### src/rtl/serial_pattern_source_pkg.sv
`default_nettype none
// ============================================================================
// serial_pattern_source_pkg : shared state type, defaults and length helper
// Rev 1.0
// ============================================================================
package serial_pattern_source_pkg;

   localparam int DEFAULT_WIDTH = 24;
   localparam int DEFAULT_LEN_W = 5;

   typedef enum logic [1:0] {
      ST_IDLE = 2'd0,
      ST_SEND = 2'd1,
      ST_DONE = 2'd2
   } state_t;

   // A requested length of 0 or beyond the register width means "whole register".
   function automatic int eff_len(input int len, input int width);
      return ((len == 0) || (len > width)) ? width : len;
   endfunction

endpackage
`default_nettype wire

### src/rtl/serial_pattern_cnt.sv
`default_nettype none
// ============================================================================
// serial_pattern_cnt : bit-position counter, wraps to 0 after last_i
// Rev 1.0
// ============================================================================
module serial_pattern_cnt #(
   parameter int CNT_W = 5
) (
   input  logic             clk,
   input  logic             rst,
   input  logic             clr_i,
   input  logic             en_i,
   input  logic [CNT_W-1:0] last_i,
   output logic             tc_o
);

   logic [CNT_W-1:0] cnt_q;
   logic [CNT_W-1:0] cnt_d;

   assign tc_o = (cnt_q == last_i);

   always_comb begin
      cnt_d = cnt_q;
      if (clr_i) begin
         cnt_d = '0;
      end else if (en_i) begin
         cnt_d = tc_o ? '0 : cnt_q + 1'b1;
      end
   end

   always_ff @(posedge clk) begin
      if (!rst) begin
         cnt_q <= '0;
      end else begin
         cnt_q <= cnt_d;
      end
   end

endmodule
`default_nettype wire

### src/rtl/serial_pattern_source.sv
`default_nettype none
// ============================================================================
// serial_pattern_source : MSB-first serialiser with one-shot and rotate modes
// Rev 1.0
// ============================================================================
module serial_pattern_source
   import serial_pattern_source_pkg::*;
#(
   parameter int WIDTH = DEFAULT_WIDTH,
   parameter int LEN_W = DEFAULT_LEN_W
) (
   input  logic             clk,
   input  logic             rst,
   input  logic             load_valid,
   output logic             load_ready,
   input  logic [WIDTH-1:0] load_data,
   input  logic [LEN_W-1:0] load_len,
   input  logic             mode,
   input  logic             stop,
   output logic             x,
   output logic             x_valid,
   output logic             sof,
   output logic             done
);

   state_t           state_q, state_d;
   logic [WIDTH-1:0] shift_q, shift_d;
   logic [WIDTH-1:0] shadow_q, shadow_d;
   logic [LEN_W-1:0] last_q, last_d;
   logic             mode_q, mode_d;
   logic             x_q, x_d;
   logic             x_valid_q, x_valid_d;
   logic             sof_q, sof_d;
   logic             done_q, done_d;
   logic             load_ready_q, load_ready_d;
   logic             cnt_clr;
   logic             cnt_en;
   logic             cnt_tc;

   serial_pattern_cnt #(
      .CNT_W (LEN_W)
   ) u_cnt (
      .clk    (clk),
      .rst    (rst),
      .clr_i  (cnt_clr),
      .en_i   (cnt_en),
      .last_i (last_q),
      .tc_o   (cnt_tc)
   );

   // The bit on x is computed one cycle ahead; shift_q holds the bits still to go, MSB-aligned.
   always_comb begin
      state_d   = state_q;
      shift_d   = shift_q;
      shadow_d  = shadow_q;
      last_d    = last_q;
      mode_d    = mode_q;
      x_d       = 1'b0;
      x_valid_d = 1'b0;
      sof_d     = 1'b0;
      done_d    = 1'b0;
      cnt_clr   = 1'b0;
      cnt_en    = 1'b0;

      case (state_q)
         ST_IDLE: begin
            if (load_valid) begin
               state_d   = ST_SEND;
               shift_d   = load_data << 1;
               shadow_d  = load_data;
               last_d    = LEN_W'(eff_len(int'(load_len), WIDTH) - 1);
               mode_d    = mode;
               x_d       = load_data[WIDTH-1];
               x_valid_d = 1'b1;
               sof_d     = 1'b1;
               cnt_clr   = 1'b1;
            end
         end
         ST_SEND: begin
            if (stop || (cnt_tc && !mode_q)) begin
               state_d = ST_DONE;
               done_d  = 1'b1;
               cnt_clr = 1'b1;
            end else if (cnt_tc) begin
               shift_d   = shadow_q << 1;
               x_d       = shadow_q[WIDTH-1];
               x_valid_d = 1'b1;
               sof_d     = 1'b1;
               cnt_en    = 1'b1;
            end else begin
               shift_d   = shift_q << 1;
               x_d       = shift_q[WIDTH-1];
               x_valid_d = 1'b1;
               cnt_en    = 1'b1;
            end
         end
         ST_DONE: begin
            state_d = ST_IDLE;
         end
         default: begin
            state_d = ST_IDLE;
         end
      endcase
   end

   assign load_ready_d = (state_d == ST_IDLE);

   always_ff @(posedge clk) begin
      if (!rst) begin
         state_q      <= ST_IDLE;
         shift_q      <= '0;
         shadow_q     <= '0;
         last_q       <= '0;
         mode_q       <= 1'b0;
         x_q          <= 1'b0;
         x_valid_q    <= 1'b0;
         sof_q        <= 1'b0;
         done_q       <= 1'b0;
         load_ready_q <= 1'b1;
      end else begin
         state_q      <= state_d;
         shift_q      <= shift_d;
         shadow_q     <= shadow_d;
         last_q       <= last_d;
         mode_q       <= mode_d;
         x_q          <= x_d;
         x_valid_q    <= x_valid_d;
         sof_q        <= sof_d;
         done_q       <= done_d;
         load_ready_q <= load_ready_d;
      end
   end

   assign load_ready = load_ready_q;
   assign x          = x_q;
   assign x_valid    = x_valid_q;
   assign sof        = sof_q;
   assign done       = done_q;

endmodule
`default_nettype wire

### config.mk
export PLATFORM = asap7
export DESIGN_NAME = serial_pattern_source
export DESIGN_NICKNAME = d
export VERILOG_FILES = /design/src/rtl/serial_pattern_source_pkg.sv /design/src/rtl/serial_pattern_cnt.sv /design/src/rtl/serial_pattern_source.sv
export SDC_FILE = /design/constraint.sdc
export NUM_CORES = 1
export LEC_CHECK = 0
export BUFFER_PORTS_ARGS = -buffer_cell BUFx4_ASAP7_75t_R
export CAP_MARGIN = 20
export CORE_UTILIZATION = 55
export CORNER = TC
export DETAILED_ROUTE_END_ITERATION = 8
export PLACE_DENSITY = 0.77
export SLEW_MARGIN = 5
export SYNTH_ARGS = -nofsm -noshare
export SYNTH_HDL_FRONTEND = slang
export SYNTH_HIERARCHICAL = 1
export SYNTH_MINIMUM_KEEP_SIZE = 0
export SYNTH_SLANG_ARGS = --single-unit
### constraint.sdc
# times in ps, capacitances in fF
create_clock -name clk -period 950 [get_ports clk]
set_input_delay 95 -clock clk [delete_from_list [all_inputs] [get_ports clk]]
set_output_delay 95 -clock clk [all_outputs]
set_load 2 [all_outputs]
==> qor.yml, run 1 <==
synthesis:
  ys_ff_latch: 65
  yosys-top-cells-area: "DFFHQNx1 (39%), OA211x2 (13%), NAND2x1 (9.5%)"
  synthesis.area_um2: 48.1
  synth_compound_area_frac: 0.302
  netlist_instances: 359
  synth_top_cells_by_count: "DFFHQNx1 (65), OA211x2 (55), NAND2x1 (52), OA21x2 (27), OAI21x1 (25)"
  synth_xor_area_frac: 0.0279
  synth.distinct_cells: 29
  ys_seq_area_frac: 0.394
  yosysTopAreaCell: "DFFHQNx1"
  yosys.area_share.adder: 0
  ys.flop_type: "DFFHQNx1"
  async_flop_share: 0
  yosys.area_share.simple: 0.196
  synth_area_per_cell_um2: 0.134
  netlist.area_leader.share: 0.394
  synth_comb_area_leader: "compound AO/OA/AOI/OAI gates"
  syn_nets: 393
  yosysMostFrequentCell: "DFFHQNx1"
  yosysWarningCount: 33
worst_setup_path:
  path_class: "reg -> reg"
  path_buf_inv: 0
  slowest_delay_ps: 101
  cp_data_required_time_ps: 997
  cp_max_fo: 46
  end_kind: "flop"
  crit_arrival_ps: 527
  crit_family: "compound AO/OA/AOI/OAI gates"
  cp_cell_sequence: "XNOR2x1 > OR4x1 > NOR2x1 > AO21x2 > OA31x2 > OA211x2"
  crit_slowest_cell: "OA31x2"
  critPathLaunchType: "flop"
cells_and_area:
  num-nets-final: 413
  area_delta_synth_final_pct: 9.28
  drive_gt1_frac: 0.454
  nFillCells: 425
  num_antenna_cells: 0
  regArea_um2: 19.0
  multi_input_area_um2: 25.3
  final_util: 0.616
cts:
  cts.sinks: 65
  cts_setup_buffers: 0
  clock_latency_ps: 62
  clock_path_buffers: 2
  clkTransAtPathRegs_ps: 32
  cts_buffers: 9
  clock-root-buffer: "BUFx2"
  cts_tree: "done"
  postCtsHoldBufs: 0
  cts_max_level: 3
  cts_resized: 0
place:
  gp_congestion: 0.512
  post-dp-hpwl_um: 490
  io_buffers: 38
timing:
  hold_viol: 0
  drv_slew: 0
  setup_viol: 0
  tightest_slew_ps: 211
  rsz0062_at_grt: "false"
  period_needed_ps: 481
  max_slew_margin: 0.340
  fin_tns_setup_ps: 0
  fin_crit_sh: 0.506
  finClkSkew_ps: 6.04
  max_freq_mhz: 2080
job:
  drv_cap: 0
status:
  outcome: "complete, no violations"
floorplan:
  die_area_um2: 129
  boundaryPins: 39
  core_um2: 85.3
  rows: 34
  die_x_um: 11.3
  initial_core_util: 0.564
  chipHeight_um: 11.3
pwr:
  power_uw: 200
  cellPowerDensity_mw_per_mm2: 3810
  power.leakage_uw: 0.0438
  irDropWorstVdd_uv: 925
route:
  dr_wl_m4_um: 54
  routedWlPerCell_um: 1.67
  vias_per_cell: 6.97
  firstDrtPassIters: 4
  drc: 0
  wl_m2_um: 315
  drtIter0Drc: 65
  route.vias.total: 3145
  wl_m3_um: 355
  wl_um: 752
  drtAntennaViolNets: 0
worst_hold_path:
  holdCritPathClass: "in -> reg"
global_routing:
  grt_pass1_vias: 2936
  grt_start_max_net_pins: 61
  grt_overflow: 0
  grt_pass1_wl_um: 1290
  grt_usage: 0.0777
## placed cells by master (no fill, tap or decap)
master / count
BUFx4: 38
XNOR2x2: 3
AND3x1: 5
AND3x2: 1
INVx3: 1
DFFHQNx1: 65
XOR2x2: 1
AND2x2: 3
AND4x2: 3
BUFx2: 10
OR3x2: 1
INVx1: 18
OA21x2: 27
OR4x1: 4
NAND2x1: 52
BUFx10: 2
BUFx4f: 2
OR2x2: 22
OAI21x1: 25
AO21x1: 23
NAND3x1: 1
OR3x1: 6
OA31x2: 1
NOR2x1: 3
OA211x2: 55
AO32x1: 1
AO21x2: 1
BUFx3: 1
XNOR2x1: 4
NOR3x1: 2
INVx2: 2
## cell type report
type / instances / area share
multi-input cells: 244 / 0.481
flip-flops and latches: 65 / 0.361
repair buffers: 39 / 0.0755
well taps: 68 / 0.0377
clock buffers: 14 / 0.0261
inverters: 20 / 0.0172
clock inverters: 1 / 0.00139
## worst reg2reg max path, stage by stage, from the launching register on
cell,delay (ps)
DFFHQNx1,73
XNOR2x1,30
OR4x1,47
NOR2x1,85
AO21x2,59
OA31x2,101
OA211x2,71
## stage by stage
| step | cells | worst slack (ps) | cell area [µm²] | hold WS, ps |
|---|---|---|---|---|
| 6_report | 451 | 469 | 52.5 | 67.1 |
| 5_1_grt | 451 | 454 | 52.5 | 61.0 |
| 4_1_cts | 451 | 477 | 52.5 | 65.1 |
| 3_5_place_dp | 436 | 481 | 51.1 | 74.2 |
| 3_3_place_gp | 436 | 489 | 51.1 | 73.8 |
| 2_1_floorplan | 359 | 580 | 48.1 | 71.3 |
## final timing paths
| path | from | endpoint | depth (start not counted) | slack, ps |
|---|---|---|---|---|
| min reg2reg | state_q[1] | x | 1 | 73 |
| max | u_cnt/cnt_q[1] | shift_q[18] | 6 | 469 |
| min | load_valid | load_ready | 3 | 67 |
| max reg2reg | u_cnt/cnt_q[1] | shift_q[18] | 6 | 469 |
## logic make-up after synthesis
kind of cell / after synthesis
xor+xnor: 8
flops: 65
simple gates: 103
buf+inv: 50
compound gates: 133
## registers in the layout (all words and copies together), names as in the netlist, 2 cells and up
| signal | flops |
|---|---|
| last_q | 5 |
| shadow_q | 24 |
| shift_q | 23 |
| state_q | 2 |
| u_cnt/cnt_q | 5 |
## per-layer routing
metal	share of wire	track usage
M2	0.42	0.177
M3	0.47	0.149
M4	0.072	0.0279
M5	0.035	0.0270
M6	0	0
M7	0	0
## power by group
| part | leakage (µW) | switching, µW | internal (µW) |
|---|---|---|---|
| Sequential | 0.0147 | 6.39 | 91.2 |
| Combinational | 0.0275 | 24.7 | 26.8 |
| Clock | 0.00165 | 27.8 | 23.5 |
| Total | 0.0438 | 58.9 | 141 |
No activity file was read; power rests on OpenSTA's default activity.
==> inputs of run 2 (changes only) <==
CORE_UTILIZATION = 53   (was 55)
clock period = 430 ps   (was 950 ps; I/O delays follow)
==> run 2 against run 1 <==
Effect of this change:
- worst hold slack worse by 53 ps
- global-route usage is 0.089 points higher
- clock skew is 0.051 ps higher
- die area is 3.1% higher
- register-to-register slack worse by 420 ps
- critical path depth is 3 higher
- core utilization is 0.54 points lower
- sequential cell count stayed put
- setup slack worse by 420 ps
- cell count is 1.6% higher
- maximum frequency is 28% higher
==> qor.yml, run 2 (synthesized netlist as in run 1, its figures left out) <==
floorplan:
  core_um2: 86.8  # +1.7%
  initial_core_util: 0.554  # -0.00966
  chipHeight_um: 11.5  # +1.5%
  die_x_um: 11.5  # +1.5%
  boundaryPins: 39  # unchanged
  rows: 34  # unchanged
  die_area_um2: 133  # +3.1%
route:
  drc: 0  # unchanged
  drtAntennaViolNets: 0  # unchanged
  vias_per_cell: 7.01  # +0.48%
  drtIter0Drc: 100  # +54%
  firstDrtPassIters: 2  # -2
  wl_um: 805  # +7.0%
  route.vias.total: 3209  # +2.0%
  routedWlPerCell_um: 1.76  # +5.4%
worst_setup_path:
  path_buf_inv: 1  # +1
  rr_startpoint: "u_cnt/cnt_q[1]"
  r2r_slack_ps: 54  # -416 ps
  r2r_end: "u_cnt/cnt_q[3]"
  slowest_delay_ps: 73  # -28 ps
  end_kind: "flop"
  cp_data_required_time_ps: 480  # -516 ps
  cpMostUsedCell: "OR4x1"
  cp_cell_sequence: "XNOR2x1 > OR4x1 > NOR2x1 > AO21x2 > NOR3x1 > INVx1 > OR4x1 > XOR2x2 > AND3x2"
  crit_slowest_cell: "DFFHQNx1"
  crit_family: "simple AND/OR/NAND/NOR gates"
  path_class: "reg -> reg"
  worst_r2r_path_depth: 9  # +3
  cp_max_fo: 6  # -87%
  crit_arrival_ps: 427  # -100 ps
  critPathLaunchType: "flop"
cells_and_area:
  nFillCells: 472  # +11%
  area_delta_synth_final_pct: 10.2
  num-nets-final: 419  # +1.5%
  largest_registers: "shadow_q x24, shift_q x23"
  fin_area_um2: 53.0  # +0.86%
  multi_input_area_um2: 25.3  # unchanged
  final_util: 0.611  # -0.00535
  largest-register: "shadow_q"
  num_antenna_cells: 0  # unchanged
  layout_commonest_cell: "DFFHQNx1"
  final_cell_mix: "DFFHQNx1 (65), OA211x2 (55), NAND2x1 (52), BUFx4 (38), OA21x2 (27)"
  largest_reg_flops: 24  # unchanged
  drive_gt1_frac: 0.464  # +0.00979
  regArea_um2: 19.0  # unchanged
pwr:
  combPwrFrac: 0.271  # +0.014
  cellPowerDensity_mw_per_mm2: 8190  # +110%
  p_sw_frac: 0.307  # +0.0136
  p_clk_frac: 0.233  # -0.023
  p_int_uw: 300  # +110%
  power_uw: 434  # +120%
  p_seq_frac: 0.496  # +0.009
  p_sw_uw: 133  # +130%
  irDropWorstVdd_uv: 2250  # +140%
  power.leakage_uw: 0.0444  # +1.3%
cts:
  postCtsHoldBufs: 0  # unchanged
  clkTransAtPathRegs_ps: 34  # +2 ps
  clock_path_buffers: 2  # unchanged
  cts_resized: 0  # unchanged
  cts_buffers: 9  # unchanged
  cts_max_level: 3  # unchanged
  cts_tree: "done"
  clock_latency_ps: 64  # +2 ps
  cts.sinks: 65  # unchanged
  clock-root-buffer: "BUFx2"
  cts_setup_buffers: 0  # unchanged
place:
  gp_congestion: 0.546  # +6.8%
  io_buffers: 38  # unchanged
  place_area_um2: 51.7  # +1.3%
  post-dp-hpwl_um: 510  # +3.9%
worst_hold_path:
  min_to: "shadow_q[19]"
  holdCritPathClass: "in -> reg"
  hp-start: "load_data[19]"
  min_path_cells: 2  # -1
global_routing:
  busiest_layer: "M2"
  use_m2: 0.183  # +0.00582
  grt_overflow: 0  # unchanged
  grt_start_max_net_pins: 61  # unchanged
  global_route.usage.m3: 0.148  # -0.000525
  grt_usage: 0.0786  # +0.000891
  grt_pass1_vias: 3155  # +7.5%
  grtUsagem4: 0.0308  # +0.00284
  grt_pass1_wl_um: 1400  # +8.0%
timing:
  holdWs_ps: 14.2  # -52.8 ps
  max_slew_margin: 0.530  # +0.190
  fin_crit_sh: 0.876  # +0.370
  rsz0062_at_grt: "false"
  fin_tns_setup_ps: 0  # unchanged
  setup_viol: 0  # unchanged
  period_needed_ps: 376  # -104 ps
  tightest_slew_ps: 150  # -60.9 ps
  drv_slew: 0  # unchanged
  max_freq_mhz: 2660  # +28%
  finClkSkew_ps: 6.09  # +0.0513 ps
  hold_viol: 0  # unchanged
status:
  outcome: "complete, no violations"
job:
  drv_cap: 0  # unchanged
run 2: cell count changes in the layout (fill, tap and decap cells not counted):
| cell | delta |
|---|---|
| BUFx3 | +4 |
| BUFx10 | -2 |
| BUFx2 | +2 |
| BUFx6f | +2 |
| INVx3 | +1 |
run 2: power by group through the flow:
| stage | clock network [µW] | registers (µW) | logic [µW] |
|---|---|---|---|
| 5_1_grt | 107 | 216 | 124 |
| 3_3_place_gp | 0 | 223 | 116 |
| 3_5_place_dp | 0 | 223 | 117 |
| 4_1_cts | 102 | 215 | 118 |
| 2_1_floorplan | 0 | 220 | 108 |
| 6_report | 101 | 215 | 118 |
run 2: worst max-delay path by stage:
stage | start | end | depth (start not counted)
4_1_cts | u_cnt/cnt_q[1] | u_cnt/cnt_q[3] | 9
3_5_place_dp | u_cnt/cnt_q[3] | u_cnt/cnt_q[3] | 9
5_1_grt | u_cnt/cnt_q[1] | u_cnt/cnt_q[3] | 9
6_report | u_cnt/cnt_q[1] | u_cnt/cnt_q[3] | 9
3_3_place_gp | u_cnt/cnt_q[3] | u_cnt/cnt_q[3] | 9
2_1_floorplan | u_cnt/cnt_q[3] | u_cnt/cnt_q[3] | 10
run 2: area by class of cell:
| type | instances | area share |
|---|---|---|
| multi-input combinational | 244 | 0.477 |
| timing repair buffer | 45 | 0.0870 |
| sequential | 65 | 0.358 |
| inverter | 20 | 0.0171 |
| clock inverter | 2 | 0.00275 |
| tap | 68 | 0.0374 |
| clock buffer | 14 | 0.0209 |
run 2: per-layer routing:
| layer | share of wire | wire length (µm) |
|---|---|---|
| M7 | 0 | 0 |
| M5 | 0.035 | 28 |
| M4 | 0.072 | 58 |
| M2 | 0.42 | 338 |
| M6 | 0 | 0 |
| M3 | 0.47 | 380 |
run 2: stage by stage:
| stage | std cells | worst slack [ps] |
|---|---|---|
| after floorplan | 359 | 60.0 |
| after global placement | 442 | 63.9 |
| after detailed placement | 442 | 59.2 |
| after CTS | 458 | 58.3 |
| after global routing | 458 | 39.9 |
| final | 458 | 53.5 |
==> inputs of run 3 (changes only) <==
CORE_UTILIZATION = 54   (was 53)
PLACE_DENSITY = 0.78   (was 0.77)
SYNTH_HIERARCHICAL = unset   (was 1)
SYNTH_MINIMUM_KEEP_SIZE = unset   (was 0)
==> run 3 against run 2 <==
Effect of this change:
- worst hold slack worse by 10 ps
- synthesized cell count is 8.1% higher
- non-clock buffer count is 19 higher
- clock skew is 0.61 ps lower
- global-route usage is 1.4 points higher
- largest cell class unchanged
- critical endpoint is now shift_q[18]
==> qor.yml, run 3 <==
place:
  post-dp-hpwl_um: 670  # +31%
  gp_congestion: 0.546  # about the same
  dp.cells: 469  # +6.1%
  preCtsSetupSlack_ps: 104  # +44.8 ps
  io_buffers: 38  # unchanged
synthesis:
  yosysWarningCount: 1  # -97%
  yosysMostFrequentCell: "INVx1"
  synth_top_cells_by_count: "INVx1 (68), DFFHQNx1 (65), BUFx2 (35), AND3x1 (30), AO32x1 (27)"
  yosysTopAreaCell: "DFFHQNx1"
  async_flop_share: 0  # unchanged
  ys.flop_type: "DFFHQNx1"
  netlist.area_leader.share: 0.360  # -0.0344
  netlist_instances: 388  # +8.1%
  ys_ff_latch: 65  # unchanged
  yosys-top-cells-area: "DFFHQNx1 (36%), AO211x2 (10%), AO221x1 (6.9%)"
  synthesis.area_um2: 52.7  # +9.6%
  synth_area_per_cell_um2: 0.136  # +1.4%
  synth.distinct_cells: 29  # unchanged
  syn_nets: 422  # +7.4%
  ys_seq_area_frac: 0.360  # -0.0344
timing:
  period_needed_ps: 333  # -43.4 ps
  holdWs_ps: 4.10  # -10.1 ps
  hold_viol: 0  # unchanged
  max_freq_mhz: 3000  # +13%
  rsz0062_at_grt: "false"
  finClkSkew_ps: 5.48  # -0.610 ps
  tightest_slew_ps: 174  # +23.4 ps
  fin_crit_sh: 0.775  # -0.101
  setup_ws_ps: 96.9  # +43.4 ps
  drv_slew: 0  # unchanged
  setup_viol: 0  # unchanged
  max_slew_margin: 0.457  # -0.0731
  fin_tns_setup_ps: 0  # unchanged
cells_and_area:
  largest_reg_flops: 24  # unchanged
  layout_commonest_cell: "INVx1"
  nFillCells: 460  # -2.5%
  num-nets-final: 457  # +9.1%
  largest_registers: "shadow_q x24, shift_q x23"
  area_delta_synth_final_pct: 11.8
  drive_gt1_frac: 0.349  # -0.115
  fin_cells: 499  # +9.0%
  num_antenna_cells: 0  # unchanged
  final_cell_mix: "INVx1 (68), DFFHQNx1 (65), BUFx4 (38), AND3x1 (30), AO32x1 (27)"
  largest-register: "shadow_q"
floorplan:
  initial_core_util: 0.551  # -0.00283
  core_um2: 95.5  # +10%
  rows: 36  # +5.9%
  die_area_um2: 141  # +6.2%
  die_x_um: 11.9  # +3.1%
  boundaryPins: 39  # unchanged
  chipHeight_um: 11.9  # +3.1%
cts:
  cts.sinks: 65  # unchanged
  cts_max_level: 3  # unchanged
  cts_buffers: 9  # unchanged
  cts_tree: "done"
  cts_resized: 0  # unchanged
  clock-root-buffer: "BUFx2"
  cts_setup_buffers: 0  # unchanged
  clock_path_buffers: 2  # unchanged
  clock_latency_ps: 62  # about the same
  clkTransAtPathRegs_ps: 32  # -2 ps
  postCtsHoldBufs: 0  # unchanged
route:
  drc: 0  # unchanged
  route.vias.total: 3988  # +24%
  vias_per_cell: 7.99  # +14%
  firstDrtPassIters: 4  # +2
  wl_um: 1040  # +29%
  drtIter0Drc: 206  # +110%
  drtAntennaViolNets: 0  # unchanged
  routedWlPerCell_um: 2.08  # +18%
worst_setup_path:
  crit_arrival_ps: 392  # -35 ps
  end_kind: "flop"
  path_class: "reg -> reg"
  critPathLaunchType: "flop"
  cp_data_required_time_ps: 489  # +9 ps
  cp_max_fo: 25  # +19
job:
  drv_cap: 0  # unchanged
global_routing:
  grt_pass1_wl_um: 1690  # +21%
  grt_pass1_vias: 3706  # +17%
  grt_usage: 0.0930  # +0.0144
  grt_overflow: 0  # unchanged
  grt_start_max_net_pins: 57  # -6.6%
pwr:
  power.leakage_uw: 0.0456  # +2.7%
  power_uw: 440  # +1.5%
  irDropWorstVdd_uv: 2380  # +6.0%
  cellPowerDensity_mw_per_mm2: 7480  # -8.6%
status:
  outcome: "complete, no violations"
worst_hold_path:
  holdCritPathClass: "in -> reg"
run 3: cell count changes after synthesis, sizes merged, moves of 18 or more:
| cell | change |
|---|---|
| AND3 | +24 |
| AND5 | +23 |
| AO21 | -19 |
| AO211 | +23 |
| AO221 | +25 |
| AO32 | +26 |
| INV | +48 |
| NAND2 | -45 |
| OA21 | -18 |
| OA211 | -29 |
| OAI21 | -23 |
| OR2 | -22 |
run 3: layer usage:
metal / up-vias / wire length (µm) / track usage
M1: 1535 / - / -
M2: 2099 / 356 / 0.205
M3: 303 / 523 / 0.189
M4: 51 / 123 / 0.0294
M5: 0 / 35 / 0.0301
M6: 0 / 0 / 0
M7: - / 0 / 0
run 3: power breakdown:
group | switching (µW) | internal (µW) | total, µW
Clock | 62.8 | 51.9 | 115
Sequential | 6.79 | 199 | 206
Combinational | 64.7 | 55.0 | 120
Total | 134 | 306 | 440
run 3: logic make-up (layout without fill, tap and decap cells):
family | after synthesis | count (layout) | share of synthesized area
simple gates | 85 | 85 | 0.158
buf+inv | 108 | 147 | 0.121
flops | 65 | 65 | 0.360
compound gates | 124 | 124 | 0.343
xor+xnor | 6 | 6 | 0.0183
run 3: per-stage QoR:
stage	utilization	area (µm²)
2_1_floorplan	-	52.7
3_3_place_gp	0.590	56.3
3_5_place_dp	0.590	56.3
4_1_cts	0.605	57.8
5_1_grt	0.616	58.9
6_report	0.616	58.9
run 3: worst max-delay path, stage by stage, from the launching register on:
cell and delay [ps]:
DFFHQNx1 73, XOR2x2 39, AO221x1 38, OR3x1 89, AO221x1 54, OA211x2 33
run 3: layout make-up:
type                            instances  area, µm²  share of cell area
Inverter                               68       2.97              0.0505
Clock inverter                          1     0.0729             0.00124
Sequential cell                        65       19.0               0.322
Tap cell                               72       2.10              0.0357
Timing Repair Buffer                   64       6.05               0.103
Multi-Input combinational cell        215       27.3               0.464
Clock buffer                           14       1.37              0.0233
run 3: path summary, 6_finish.rpt:
check,startpoint,end,slack [ps],cells past startpoint
setup / recovery,u_cnt.cnt_q[0],shift_q[18],97,5
hold / removal,load_data[4],shadow_q[4],4,2
setup reg to reg,u_cnt.cnt_q[0],shift_q[18],97,5
hold reg to reg,u_cnt.cnt_q[2],u_cnt.cnt_q[2],62,1
